**src/rtl/reduce_exec.sv**
```systemverilog
// reduce_exec: length-prefixed stream reduction engine between two show-ahead FIFOs
module reduce_exec #(
    parameter int DWIDTH        = 8,
    parameter int CNT_WIDTH     = 8,
    parameter int PKT_CNT_WIDTH = 16
) (
    input  logic                     clk,
    input  logic                     rst,
    input  logic                     ififo_rdy,
    input  logic [DWIDTH-1:0]        idata,
    output logic                     ififo_pop,
    input  logic [1:0]               mode,
    input  logic                     ofifo_not_full,
    output logic                     ofifo_push,
    output logic [DWIDTH-1:0]        odata,
    output logic                     exec_idle,
    output logic [PKT_CNT_WIDTH-1:0] pkt_count
);
    typedef enum logic [1:0] {IDLE, ACCUM, PUSH} state_t;
    state_t                   state_q, state_d;
    logic [CNT_WIDTH-1:0]     cnt_q, cnt_d;
    logic [1:0]               op_q, op_d;
    logic [DWIDTH-1:0]        acc_q, acc_d, fold;
    logic [PKT_CNT_WIDTH-1:0] pkt_q, pkt_d;
    logic                     hdr_pop, hdr_zero, last_pop;

    // state and datapath registers
    always_ff @(posedge clk) begin
        if (rst) begin
            state_q <= IDLE;
            cnt_q   <= '0;
            op_q    <= 2'd0;
            acc_q   <= '0;
            pkt_q   <= '0;
        end else begin
            state_q <= state_d;
            cnt_q   <= cnt_d;
            op_q    <= op_d;
            acc_q   <= acc_d;
            pkt_q   <= pkt_d;
        end
    end

    // FIFO handshakes; a header is any word popped outside ACCUM
    always_comb begin
        ififo_pop  = ififo_rdy && (state_q != PUSH || ofifo_not_full);
        ofifo_push = state_q == PUSH && ofifo_not_full;
        hdr_pop    = ififo_pop && state_q != ACCUM;
        hdr_zero   = idata[CNT_WIDTH-1:0] == '0;
        last_pop   = state_q == ACCUM && ififo_pop && cnt_q == CNT_WIDTH'(1);
        exec_idle  = state_q == IDLE;
        odata      = acc_q;
        pkt_count  = pkt_q;
    end

    // next state: a header pop wins, including the one overlapping a push
    always_comb begin
        state_d = hdr_pop ? (hdr_zero ? PUSH : ACCUM) :
                  last_pop ? PUSH :
                  ofifo_push ? IDLE :
                  state_q == PUSH || state_q == ACCUM ? state_q : IDLE;
    end

    // selected operator folded into the accumulator; ADD drops its carry
    always_comb begin
        fold = op_q == 2'd0 ? acc_q ^ idata :
               op_q == 2'd1 ? acc_q + idata :
               op_q == 2'd2 ? acc_q & idata : acc_q | idata;
    end

    // datapath next values: header loads identity, data words fold and count down
    always_comb begin
        cnt_d = cnt_q;
        op_d  = op_q;
        acc_d = acc_q;
        pkt_d = ofifo_push ? pkt_q + PKT_CNT_WIDTH'(1) : pkt_q;
        if (hdr_pop) begin
            cnt_d = idata[CNT_WIDTH-1:0];
            op_d  = mode;
            acc_d = mode == 2'd2 ? '1 : '0;
        end else if (state_q == ACCUM && ififo_pop) begin
            cnt_d = cnt_q - CNT_WIDTH'(1);
            acc_d = fold;
        end
    end
endmodule

```
**config.mk**
```make
export PLATFORM = ihp-sg13g2
export DESIGN_NAME = reduce_exec
export DESIGN_NICKNAME = d
export VERILOG_FILES = /design/src/rtl/reduce_exec.sv
export SDC_FILE = /design/constraint.sdc
export NUM_CORES = 1
export LEC_CHECK = 0
export BUFFER_PORTS_ARGS = -buffer_cell sg13g2_buf_1
export CAP_MARGIN = 20
export CORE_ASPECT_RATIO = 0.6
export CORE_MARGIN = 20
export CORE_UTILIZATION = 50
export DETAILED_ROUTE_END_ITERATION = 7
export GPL_TIMING_DRIVEN = 0
export PLACE_DENSITY = 0.81
export SLEW_MARGIN = 20
export SYNTH_ARGS = -nofsm -noshare
export SYNTH_HDL_FRONTEND = slang
export SYNTH_SLANG_ARGS = --single-unit
```
**constraint.sdc**
```tcl
create_clock -name clk -period 4.5 [get_ports clk]
set_input_delay 0.9 -clock clk [delete_from_list [all_inputs] [get_ports clk]]
set_output_delay 0.9 -clock clk [all_outputs]
set_load 0.05 [all_outputs]
```
==> results, run 1 <==
- The flow ran to the end, and the final reports show no timing, DRC or antenna violations.
- The area of the die is 18000 um2.
- The worst ir drop on vdd is 2.17 mV.
- Of all nets on the critical path, the largest fanout is 8.
- For the worst-skew pair, the clock arrives at the later sink with an insertion delay of 0.23 ns.
- The number of DRC violations after detailed-routing iteration 0 is 121.
- The post-CTS setup repair buffer count is 0.
- The worst path meets setup with 1.67 ns of slack.
- The H-tree was split into 3 levels.
- The worst setup path is captured at an output pin.
- The clock net sink count is 36.
- In this run the worst hold path is classified as reg -> reg.
- The I/O pin count is 41.
- The netlist area before placement is 4340 um2.
- The post-synthesis simple-gate area fraction is 26.6%.
- After Yosys synthesis, XOR and XNOR cells account for 7.36% of the synthesized area.
- Once the clock tree was built, the resizer swapped 0 gates to a different size.
- Entering global routing, the biggest net connects 9 pins.
- The via density per instance is 5.95.
- In this run the vertical extent of the chip is 112 um.
- The register clock-pin slew on the reported worst setup and hold paths is 0.04 ns.
- The finished layout cell area is 5110 um2.
- In this run the power density over the cells is 141 nW/um2.
- The synthesized design contains 36 register bits.
- The tool flagged a number of max-cap violations equal to 0.
- For this run, the total global-route usage over all layers was measured as 7.63%.
- The well tap count is 0.
- The worst register-to-register path has a setup slack of 2.89 ns.
- At the worst endpoint, the required time is 3.60 ns.
- The register area share after synthesis is 40.7%.
- For this run, the top clock speed supported by timing is 0.354 GHz.
- The total negative slack for setup checks is 0 ns.
- The initial antenna violation count was 0.
- The detailed placer's ending HPWL is 7940 um.
- The number of buffers added by the clock tree synthesis step is 9.
- The region available for standard cell placement spans 8160 um2.
- The die outline width is 160 um.
- The setup path with the least slack is of type in -> out.
- The final critical path time including I/O delays and setup is 2.83 ns.
- Setup repair after global routing left no endpoint under its margin.
- The maximum count of clock buffers along a single path is 2.
- The number of antenna-violating nets in the routed design is 0.
- The multiplexer share of the synthesized area is 2.51%.
- The worst path arrival time is 1.93 ns.
- The fraction of the mapped netlist area in compound gates is 18.5%.
- The normalized max-slew margin is 86.9%.
- Of the available clock period, the critical path in the final layout requires 62.8%.
- The first-pass GRT wire length is 15700 um.
- For this configuration, the core starts out at a cell density of 53.1%.
- The total routed wirelength is 9770 um.
- The pre-antenna-repair detailed-routing pass consisted of 4 iterations.
- Setup violations remaining at the end of the flow were counted as 0.
- The final antenna diode count is 0.
- In the routed design, unresolved DRC markers number 0.
- The worst-case setup slack after placement is 1.68 ns.
- The number of cells produced by synthesis is 313.
- The root buffer cell chosen for the clock tree is sg13g2_buf_4.
- The port buffer count is 38.
- In the final design database the tool counted 424 nets.
- The static leakage power is 207 nW.
- The max-fanout violation count is 0.
- The tightest hold path in the finished design has a slack of 0.331 ns.
- The count of final hold-check violations is 0.
- For this run, the share of the core covered by cells in the final layout is 62.6%.
- The worst clock skew on the final layout is 0.0114 ns.
- The fraction of layout cells with a size suffix above 1 is 2.91%.
- Buffers inserted to repair hold after CTS numbered 0.
- TritonCTS built the clock tree.
- The final-report max-slew violation count is 0.
- The element type at the critical path start is an input pin.
- The transition at the pin with the smallest max-transition slack is 0.328 ns.
- The count of standard-cell rows is 18.
- The layout overhead on the synthesized area is 17.9%.
- At the end of routability-driven placement, the weighted congestion stood at 0.502.
- After synthesis, the netlist uses 26 different library cells.
- Across all layers, the routed design uses 2450 vias.
- Global routing finished with a remaining overflow of 0.
- By area, the combinational part of the netlist is dominated by simple AND/OR/NAND/NOR gates.
- The detail-routed net length per standard cell is 23.7 um.
- The number of global-route vias before repair came to 2510.
- The number of filler cells placed in the layout is 456.
- Each instance of the synthesized netlist takes up on average 13.9 um2.
- The instance area after placement is 4960 um2.
- For this run, the number of Yosys warnings is 1.
-- cell type report --
class,instances,area [um2],area share [%]
clock inverters,4,21.8,0.426
repair buffers,51,370,7.24
tie cells,36,261,5.11
multi-input cells,247,2380,46.6
inverters,16,87.1,1.70
flip-flops and latches,36,1760,34.5
plain buffers,13,94.3,1.85
clock buffers,9,131,2.56
-- layer usage --
layer	vias to the layer above	global-route usage, %	routed length, um
Metal1	1273	-	-
Metal2	1073	17.8	4570
Metal3	99	13.3	4730
Metal4	5	0.0781	408
Metal5	-	0	69
-- final timing paths --
path	startpoint	endpoint	cells after the start
hold reg to reg	cnt_q[3]$_SDFFE_PP0P_	cnt_q[3]$_SDFFE_PP0P_	2
setup reg to reg	state_q[0]$_SDFFE_PP0P_	pkt_count[15]$_SDFFE_PP0P_	7
hold / removal	cnt_q[3]$_SDFFE_PP0P_	cnt_q[3]$_SDFFE_PP0P_	2
setup / recovery	ofifo_not_full	ififo_pop	8
-- worst max-delay path: stages --
cell            delay [ns]
sg13g2_buf_1          0.06
sg13g2_inv_1          0.03
sg13g2_nand2_1        0.05
sg13g2_nand2_1        0.09
sg13g2_buf_1          0.16
sg13g2_inv_1          0.20
sg13g2_buf_1          0.18
sg13g2_buf_1          0.24
-- placed cells by master (no fill, tap or decap), types with 10 or more instances in the layout --
| master | count |
|---|---|
| sg13g2_buf_1 | 64 |
| sg13g2_inv_1 | 20 |
| sg13g2_xor2_1 | 10 |
| sg13g2_xnor2_1 | 12 |
| sg13g2_nand3_1 | 11 |
| sg13g2_dfrbpq_1 | 36 |
| sg13g2_a22oi_1 | 10 |
| sg13g2_nor2_1 | 49 |
| sg13g2_o21ai_1 | 37 |
| sg13g2_nand2_1 | 30 |
| sg13g2_tiehi | 36 |
| sg13g2_a21oi_1 | 27 |
| sg13g2_nor3_1 | 11 |
-- power by group --
group | total, W | switching, W | internal (W)
sequential | 0.000458 | 0.0000102 | 0.000447
clock | 0.000152 | 0.0000764 | 0.0000759
combinational | 0.000110 | 0.0000735 | 0.0000361
total | 0.000720 | 0.000160 | 0.000559
-- registers in the layout, summed over array words and instances (netlist names) --
signal	flops
cnt_q	8
op_q	2
odata	8
state_q	2
pkt_count	16
-- synth_stat cells --
cell / instances / area [um2]
sg13g2_nor2b_1: 7 / 63.5
sg13g2_a22oi_1: 10 / 108
sg13g2_or2_1: 3 / 27.2
sg13g2_dfrbpq_1: 36 / 1760
sg13g2_a21oi_1: 27 / 245
sg13g2_nand3_1: 11 / 99.8
sg13g2_mux2_1: 6 / 109
sg13g2_nor3_1: 11 / 99.8
sg13g2_tiehi: 1 / 7.26
sg13g2_nand2b_1: 5 / 45.4
sg13g2_or4_1: 1 / 14.5
sg13g2_nand4_1: 3 / 32.7
sg13g2_xnor2_1: 12 / 174
sg13g2_nor2_1: 49 / 356
sg13g2_o21ai_1: 37 / 336
sg13g2_a21o_1: 2 / 25.4
sg13g2_buf_1: 13 / 94.3
sg13g2_nand3b_1: 5 / 63.5
sg13g2_and3_2: 2 / 25.4
sg13g2_nor4_1: 3 / 32.7
sg13g2_inv_1: 16 / 87.1
sg13g2_a221oi_1: 6 / 87.1
sg13g2_nor4_2: 1 / 21.8
sg13g2_nand2_1: 30 / 218
sg13g2_xor2_1: 10 / 145
sg13g2_and2_1: 6 / 54.4
-- metrics by stage --
| step | instances | total power (W) |
|---|---|---|
| 5_1_grt | 412 | 0.000748 |
| 6_report | 412 | 0.000720 |
| 3_3_place_gp | 386 | 0.000561 |
| 3_5_place_dp | 399 | 0.000569 |
| 4_1_cts | 412 | 0.000719 |
| 2_1_floorplan | 348 | 0.000536 |
-- cells by family after synthesis --
| group | count (synthesis) |
|---|---|
| buffers and inverters | 29 |
| AOI/OAI and AO/OA | 82 |
| muxes | 6 |
| xor gates and xnor gates | 22 |
| DFF | 36 |
| other | 1 |
| and+or+nand+nor | 137 |
No activity file was read; power rests on OpenSTA's default activity.
==> run 2, diff against run 1 <==
--- a/config.mk
+++ b/config.mk
@@ -5,6 +5,7 @@
 export SDC_FILE = /design/constraint.sdc
 export NUM_CORES = 1
 export LEC_CHECK = 0
+export ABC_AREA = 1
 export BUFFER_PORTS_ARGS = -buffer_cell sg13g2_buf_1
 export CAP_MARGIN = 20
 export CORE_ASPECT_RATIO = 0.6
@@ -12,7 +13,7 @@
 export CORE_UTILIZATION = 50
 export DETAILED_ROUTE_END_ITERATION = 7
 export GPL_TIMING_DRIVEN = 0
-export PLACE_DENSITY = 0.81
+export PLACE_DENSITY = 0.82
 export SLEW_MARGIN = 20
 export SYNTH_ARGS = -nofsm -noshare
 export SYNTH_HDL_FRONTEND = slang
==> constraint.sdc (replaced) <==
create_clock -name clk -period 2.8 [get_ports clk]
set_input_delay 0.56 -clock clk [delete_from_list [all_inputs] [get_ports clk]]
set_output_delay 0.56 -clock clk [all_outputs]
set_load 0.05 [all_outputs]
==> run 2 against run 1 <==
- critical path depth increased by 2
- via count decreased by 16%
- critical path type is now in -> reg
- register-to-register slack worse by 2.0 ns
- global-route usage decreased by 0.92 points
==> results, run 2 <==
- The die is 108 um tall.
- Clock-pin slew was measured on the worst setup and hold paths at 0.04 ns.
- Of all nets on the critical path, the largest fanout is 8.
- The clock network is responsible for 21.2% of the overall power.
- The critical path goes through buf_1 > nor3_1 > nor2_2 > inv_1 > nor2_1 > inv_1 > buf_1 > nor2_1 > a21oi_1 > a221oi_1.
- The clock reaches the later pin of the worst-skew pair after 0.22 ns.
- The detail route stage leaves a number of antenna-violating nets equal to 0.
- The final cell utilization of the core is 63.7%.
- The switching power summed over all nets is 0.000247 W.
- Summing every instance area after synthesis gives 3890 um2.
- The worst pin sits at a relative slew slack of 83.5%.
- The worst-case IR drop observed on VDD is 4.06 mV.
- sg13g2_dfrbpq_1 takes more of the synthesized area than any other cell.
- The startpoint identified for the worst register-to-register timing path is state_q[0]$_SDFFE_PP0P_.
- The critical path capture point is odata[0]$_SDFFE_PP0P_.
- The combinational fraction of design power is 14.4%.
- The worst path arrival time is 2.12 ns.
- The maximum count of clock buffers along a single path is 2.
- The I/O pin count is 41.
- The transition at the pin with the smallest max-transition slack is 0.413 ns.
- STA puts the critical path data required time at 2.88 ns.
- The final critical path time including I/O delays and setup is 2.04 ns.
- The clock net in this run drives a total of 36 sinks.
- The classification of the worst-slack hold path is reg -> reg.
- The mean post-synth cell area is 13.9 um2.
- The run finished with clean final reports.
- The number of buffers added by the clock tree synthesis step is 9.
- The Metal4 wirelength from detailed routing is 159 um.
- The internal power summed over all cells is 0.000900 W.
- The startpoint-to-endpoint class of the critical path is in -> reg.
- Setup violations remaining at the end of the flow were counted as 0.
- At the placement stage, the worst setup path has a slack of 0.557 ns.
- The floorplan has 17 rows.
- The standard cell with the maximum stage delay on the critical path is sg13g2_a21oi_1.
- The combinational family with the most area after synthesis is simple AND/OR/NAND/NOR gates.
- The initial core utilization is 53.5%.
- The post-cts repair resize count is 0.
- The wire length on Metal2 is 4030 um.
- The number of flip-flops under the largest register name is 16.
- By count the netlist is led by sg13g2_nand2_1 (44), sg13g2_dfrbpq_1 (36), sg13g2_nor2_1 (32).
- The max-cap violation count is 0.
- The number of register bits inferred by synthesis is 36.
- The die outline width is 154 um.
- The cell sitting at the root of the clock tree is a sg13g2_buf_4.
- The vias after detailed routing is 2063.
- The detailed placer's ending HPWL is 6250 um.
- The count of final hold-check violations was 0.
- Sequential cells account for 64.4% of the total power.
- Across all register-to-register paths, the minimum setup slack is 0.92 ns.
- The power density over cell area is 247 nW/um2.
- The synthesized netlist contains 27 unique library cells.
- The worst path uses 72.8% of the clock period.
- Entering global routing, the biggest net connects 9 pins.
- Using the TritonRoute via totals, the vias-per-cell ratio works out to 5.49.
- For this run, the number of Yosys warnings is 1.
- The area of the core is 7280 um2.
- The final-report max-slew violation count was 0.
- The leading cell type by number of instances after synthesis is sg13g2_nand2_1.
- The highest attainable clock frequency is 0.491 GHz.
- The timing startpoint of the critical path is ofifo_not_full.
- The worst setup path is launched from an input pin.
- The max-fanout violation count is 0.
- Setup repair after global routing left no endpoint under its margin.
- In the post-route analysis, the smallest setup slack over all paths is 0.763 ns.
- The sum of overflow across all layers after global routing is 0.
- The count of nets after finishing is 388.
- Buffers placed on the I/O ports in this run total 39.
- The detail-routed net length per standard cell is 20.7 um.
- The synthesized netlist devotes 15.6% of its cell area to compound gates.
- The kind of end point of the critical path is a register.
- The first routing iteration left 110 violations.
- The xor/xnor cell area share of the yosys netlist is 4.48%.
- The layout overhead on the synthesized area is 19.2%.
- The well tap count is 0.
- After clock tree synthesis, the flow added hold-fix buffers numbering 0.
- The number of global-route vias before repair is 2097.
- Measured against the total synthesized area, the mux share comes to 0%.
- Wires add up to 7800 um.
- The total power of the final layout is 0.00115 W.
- The global router's overall resource usage is 6.71%.
- TritonCTS built the clock tree.
- On the worst path, the slowest cell contributes a delay of 0.30 ns.
- Net switching is 21.5% of the power.
- The static leakage power is 180 nW.
- The congestion estimate from routability-driven global placement came to 0.489.
- Among all flip-flop cells after synthesis, the most frequent one is sg13g2_dfrbpq_1.
- After detailed routing, the number of remaining DRC violations is 0.
- Leaving out fill and tap cells, the most frequent cells in the layout are sg13g2_buf_1 (54), sg13g2_nand2_1 (44), sg13g2_dfrbpq_1 (36), sg13g2_tiehi (36), sg13g2_inv_1 (33).
- The first-pass GRT wire length is 12800 um.
- Adding up every negative setup slack in the final design gives 0 ns.
- The routed design uses 3610 um of Metal3 wire.
- In this run the number of H-tree levels came out at 3.
- The capturing point of the worst reg2reg path is odata[0]$_SDFFE_PP0P_.
- The initial antenna violation count was 0.
- Counting cells, the worst reg-to-reg path comes to 9.
- By area the synthesized netlist is led by sg13g2_dfrbpq_1 (45%), sg13g2_nand2_1 (8.2%), sg13g2_a21oi_1 (6.5%).
- Of the total synthesized cell area, the portion taken by AND, OR, NAND and NOR gates is 28.3%.
- The area of the die is 16700 um2.
- Summed over its instances, the top area cell type makes up 45.3% of the synthesized netlist area.
- The post-CTS setup repair buffer count is 0.
- The fraction of layout cells with a size suffix above 1 is 6.91%.
- The library cell used most frequently in the layout, excluding fill and tap cells, is sg13g2_buf_1.
- 0 antenna diodes ended up in the layout.
- Summing the sequential cell areas from Yosys gives 45.3% of the chip area.
- The number of cells produced by synthesis is 281.
- The worst clock skew on the final layout is 0.00604 ns.
- The number of search-and-repair iterations in the first detailed-routing pass is 4.
-- run 2: cell types whose count changed in the layout (fill, tap and decap cells not counted), moves of 6 or more --
cell / before / now
sg13g2_nor3_1: 11 / 21
sg13g2_nor2_1: 49 / 32
sg13g2_o21ai_1: 37 / 23
sg13g2_nand2_2: 0 / 6
sg13g2_mux2_1: 6 / 0
sg13g2_nor2b_2: 0 / 6
sg13g2_nand2_1: 30 / 44
sg13g2_buf_1: 64 / 54
sg13g2_and2_1: 6 / 0
sg13g2_xnor2_1: 12 / 5
sg13g2_inv_1: 20 / 33
-- run 2: layout make-up --
cell class | count | area, um2
Buffer | 8 | 65.3
Clock buffer | 9 | 131
Clock inverter | 4 | 21.8
Fill cell | 399 | 2640
Inverter | 31 | 176
Multi-Input combinational cell | 205 | 1880
Sequential cell | 36 | 1760
Tie cell | 36 | 261
Timing Repair Buffer | 47 | 341
-- run 2: kinds of logic after synthesis --
family,count (synthesis)
AO/OA/AOI/OAI,63
AND/OR/NAND/NOR,130
other,1
XOR/XNOR,12
flip-flops,36
buffers and inverters,39
-- run 2: how the worst min path moves through the flow --
stage	from	end	slack [ns]	cells past startpoint
4_1_cts	pkt_count[15]$_SDFFE_PP0P_	pkt_count[15]$_SDFFE_PP0P_	0.31	1
3_3_place_gp	pkt_count[15]$_SDFFE_PP0P_	pkt_count[15]$_SDFFE_PP0P_	0.27	1
2_1_floorplan	cnt_q[7]$_SDFFE_PP0P_	cnt_q[7]$_SDFFE_PP0P_	0.30	2
3_5_place_dp	pkt_count[15]$_SDFFE_PP0P_	pkt_count[15]$_SDFFE_PP0P_	0.30	1
5_1_grt	pkt_count[15]$_SDFFE_PP0P_	pkt_count[15]$_SDFFE_PP0P_	0.34	1
6_report	pkt_count[15]$_SDFFE_PP0P_	pkt_count[15]$_SDFFE_PP0P_	0.31	1
-- run 2: power by group through the flow --
stage / Sequential, W / Combinational [W] / Clock [W]
after floorplan: 0.000758 / 0.000106 / 0
after global placement: 0.000745 / 0.000155 / 0
after CTS: 0.000738 / 0.000163 / 0.000250
final: 0.000738 / 0.000165 / 0.000243
after detailed placement: 0.000746 / 0.000162 / 0
after global routing: 0.000740 / 0.000183 / 0.000275
-- run 2: metrics by stage --
step           instances  area, um2  hold slack (ns)
2_1_floorplan        316       4150            0.297
5_1_grt              376       4640            0.339
3_3_place_gp         355       4430            0.274
3_5_place_dp         363       4490            0.301
6_report             376       4640            0.308
4_1_cts              376       4640            0.315
-- run 2: critical path, delay by kind of cell --
kind	cells	cell delay, ns
buf+inv	4	0.46
compound gates	2	0.48
simple gates	4	0.61
-- run 2: routing by layer --
| metal | vias up | share of wire [%] | track usage [%] |
|---|---|---|---|
| Metal1 | 1108 | - | - |
| Metal2 | 913 | 52 | 16.2 |
| Metal3 | 42 | 46 | 11.2 |
| Metal4 | 0 | 2.0 | 0 |
| Metal5 | - | 0 | 0 |
==> run 3, diff against run 2 <==
==> constraint.sdc (replaced) <==
create_clock -name clk -period 1.9 [get_ports clk]
set_input_delay 0.38 -clock clk [delete_from_list [all_inputs] [get_ports clk]]
set_output_delay 0.38 -clock clk [all_outputs]
set_load 0.05 [all_outputs]
==> run 3 against run 2 <==
- worst setup slack worse by 0.58 ns
- critical endpoint is now pkt_count[15]$_SDFFE_PP0P_
- via count is 0.34% lower
- utilization is 0.12 points higher
- die area stayed put
- routed wire length hardly changed
- non-clock buffer count stayed put
- register-to-register slack worse by 0.73 ns
- final cell count stayed put
- sequential share of layout area is 0.074 points lower
- count of clock-buffer cells in the layout stayed put
==> results, run 3 (synthesis gave the netlist of run 2 again) <==
- The run finished with clean final reports.
- The global placement routability congestion is 0.489.
- Excluding fillers, the count of instances in the completed layout stands at 376.
- The detailed placer's ending HPWL is 6250 um.
- The power density over cell area is 363 nW/um2.
- The clock passes through at most 2 buffers.
- The via density per instance is 5.47.
- For this run, the detailed router's first-pass iteration total came to 4.
- The number of buffers inserted for hold repair after clock tree synthesis is 0.
- The die covers 16700 um2.
- The die outline width is 154 um.
- After layout, the worst path uses 90.4% of the clock period.
- In the detailed route, the total length drawn on Metal4 is 194 um.
- The final route contains 2056 vias.
- The final antenna diode count is 0.
- The final-report max-slew violation count is 0.
- The initial antenna violation count is 0.
- The layout overhead on the synthesized area is 19.4%.
- The routed design uses 3610 um of Metal3 wire.
- The first-pass GRT wire length is 12800 um.
- The worst path arrival time is 1.81 ns.
- The I/O pin count is 41.
- The instance area after placement is 4490 um2.
- Setup repair after global routing left no endpoint under its margin.
- The H-tree level count is 3.
- The number of antenna-violating nets in the routed design is 0.
- The transition at the pin with the smallest max-transition slack is 0.287 ns.
- The fraction of power spent switching nets is 21.5%.
- The number of filler cells placed in the layout is 396.
- The post-cts repair resize count is 0.
- The share of total power dissipated in sequential elements is 64.4%.
- At the later pin of the worst-skew pair, clock insertion delay measures 0.22 ns.
- From bottom edge to top edge, the die measures 108 um.
- Clock-pin slew was measured on the worst setup and hold paths at 0.04 ns.
- For this configuration, the core starts out at a cell density of 53.5%.
- The register with the most flip-flops in the layout has 16 of them.
- The Metal4 routing resource usage after global routing is 0%.
- The area of the core is 7280 um2.
- After routing the design area is 4650 um2.
- Across the run, the number of max-cap violations was 0.
- The well tap count is 0.
- Global routing used 6.71% of the available tracks across all layers.
- The standard cell with the maximum stage delay on the critical path is sg13g2_nand3_1.
- VDD sags by at most 5.98 mV.
- The number of cells after detailed placement is 363.
- Static timing analysis puts the maximum clock frequency at 0.582 GHz.
- The critical path is of the in -> reg type.
- The clock net sink count is 36.
- Walking the worst path, the cells encountered are buf_1 > nand3_1 > inv_2 > nand2_2 > nor2b_2 > nand2_2 > nor2b_2 > nand2_2 > nor2b_2 > nand2_2 > nor2b_2 > nand2_2 > nor2b_2 > nand2_2 > nor2b_2 > o21ai_1 > a21oi_1.
- The number of DRC violations after detailed-routing iteration 0 is 96.
- At the worst endpoint, the required time is 2.00 ns.
- The normalized max-slew margin is 88.6%.
- Summed over all cells, the static leakage comes to 181 nW.
- The total power of the final layout is 0.00169 W.
- The number of global-route vias before repair is 2097.
- For this run, global-route usage on Metal2 was measured as 16.2%.
- In this run, the clock network consumes 21.1% of the power.
- The Metal3 capacity usage during global routing is 11.2%.
- The detail-routed net length per standard cell is 20.7 um.
- The clock tree from TritonCTS is built.
- The classification of the worst-slack hold path is reg -> reg.
- The count of final hold-check violations is 0.
- Across the routed clock network, the largest skew measured is 0.00644 ns.
- Summed over all layers, the global routing overflow is 0.
- For this run, the slowest stage of the critical path takes 0.19 ns.
- The net count of the finished layout is 388.
- The detailed router put a total of 3990 um of wire on Metal2.
- The element type at the critical path start is an input pin.
- The number of buffers added by the clock tree synthesis step is 9.
- Setup violations remaining at the end of the flow were counted as 0.
- The port buffer count is 39.
- The layer carrying the most global-route usage is Metal2.
- The clock root buffer is sg13g2_buf_4.
- The total routed wirelength is 7790 um.
- Row generation in the floorplan step produced 17 rows.
- The peak fanout along the critical path is 4.
- After detailed routing, the number of remaining DRC violations is 0.
- The kind of end point of the critical path is a register.
- The internal power summed over all cells is 0.00133 W.
- Leaving out fill and tap cells, the most frequent cells in the layout are sg13g2_buf_1 (54), sg13g2_nand2_1 (44), sg13g2_dfrbpq_1 (36), sg13g2_tiehi (36), sg13g2_inv_1 (33).
- The final critical path time including I/O delays and setup is 1.72 ns.
- The post-CTS setup repair buffer count is 0.
- Cells with a size suffix above 1 make up 7.45% of the layout.
- In this run the power spent charging and discharging nets is 0.000362 W.
- The combinational fraction of design power is 14.4%.
- The max-fanout violation count is 0.
- Entering global routing, the biggest net connects 9 pins.
- The most common cell after layout, fill and taps aside is sg13g2_buf_1.
## run 3: cell types whose count changed in the layout (fill, tap and decap cells not counted)
cell            before  now
sg13g2_a21oi_1      28   27
sg13g2_nor2_1       32   31
sg13g2_a21oi_2       0    1
sg13g2_nor2_2        1    2
## run 3: worst max-delay path, delay by kind of cell
kind / cells / cell delay [ns]
buffers and inverters: 2 / 0.16
AO/OA/AOI/OAI: 2 / 0.15
AND/OR/NAND/NOR: 13 / 1.11
## run 3: per-layer routing
layer	part of all wire (%)	vias to the layer above
Metal1	-	1109
Metal5	0.013	-
Metal4	2.5	2
Metal3	46	46
Metal2	51	899
## run 3: through the flow
step	setup slack (ns)	TNS, ns	hold WS [ns]	utilization (%)
final	0.183	0	0.307	63.9
after global routing	0.0189	0	0.339	63.9
after CTS	0.0302	0	0.315	63.7
after detailed placement	-0.163	-1.01	0.301	61.6
after global placement	-0.155	-0.870	0.274	60.8
after floorplan	0.165	0	0.297	-
## run 3: path summary, 6_finish.rpt
kind / startpoint / endpoint / slack, ns / cells after the start
worst max-delay path: ofifo_not_full / pkt_count[15]$_SDFFE_PP0P_ / 0.18 / 17
worst min-delay path: pkt_count[15]$_SDFFE_PP0P_ / pkt_count[15]$_SDFFE_PP0P_ / 0.31 / 1
worst min register to register: pkt_count[15]$_SDFFE_PP0P_ / pkt_count[15]$_SDFFE_PP0P_ / 0.31 / 1
worst max register to register: state_q[0]$_SDFFE_PP0P_ / pkt_count[15]$_SDFFE_PP0P_ / 0.19 / 17
## run 3: area by class of cell
class,count,area (um2),share of cell area (%)
clock buffer,9,131,2.81
sequential,36,1760,37.9
inverter,31,176,3.79
buffer,8,65.3,1.41
tie,36,261,5.62
multi-input combinational,205,1890,40.6
clock inverter,4,21.8,0.468
timing repair buffer,47,341,7.34
## run 3: power by group through the flow
| stage | clock network [W] | logic [W] | registers, W |
|---|---|---|---|
| detailed placement | 0 | 0.000239 | 0.00110 |
| CTS | 0.000368 | 0.000240 | 0.00109 |
| finish | 0.000357 | 0.000244 | 0.00109 |
| global placement | 0 | 0.000229 | 0.00110 |
| global route | 0.000405 | 0.000271 | 0.00109 |
| floorplan | 0 | 0.000156 | 0.00112 |
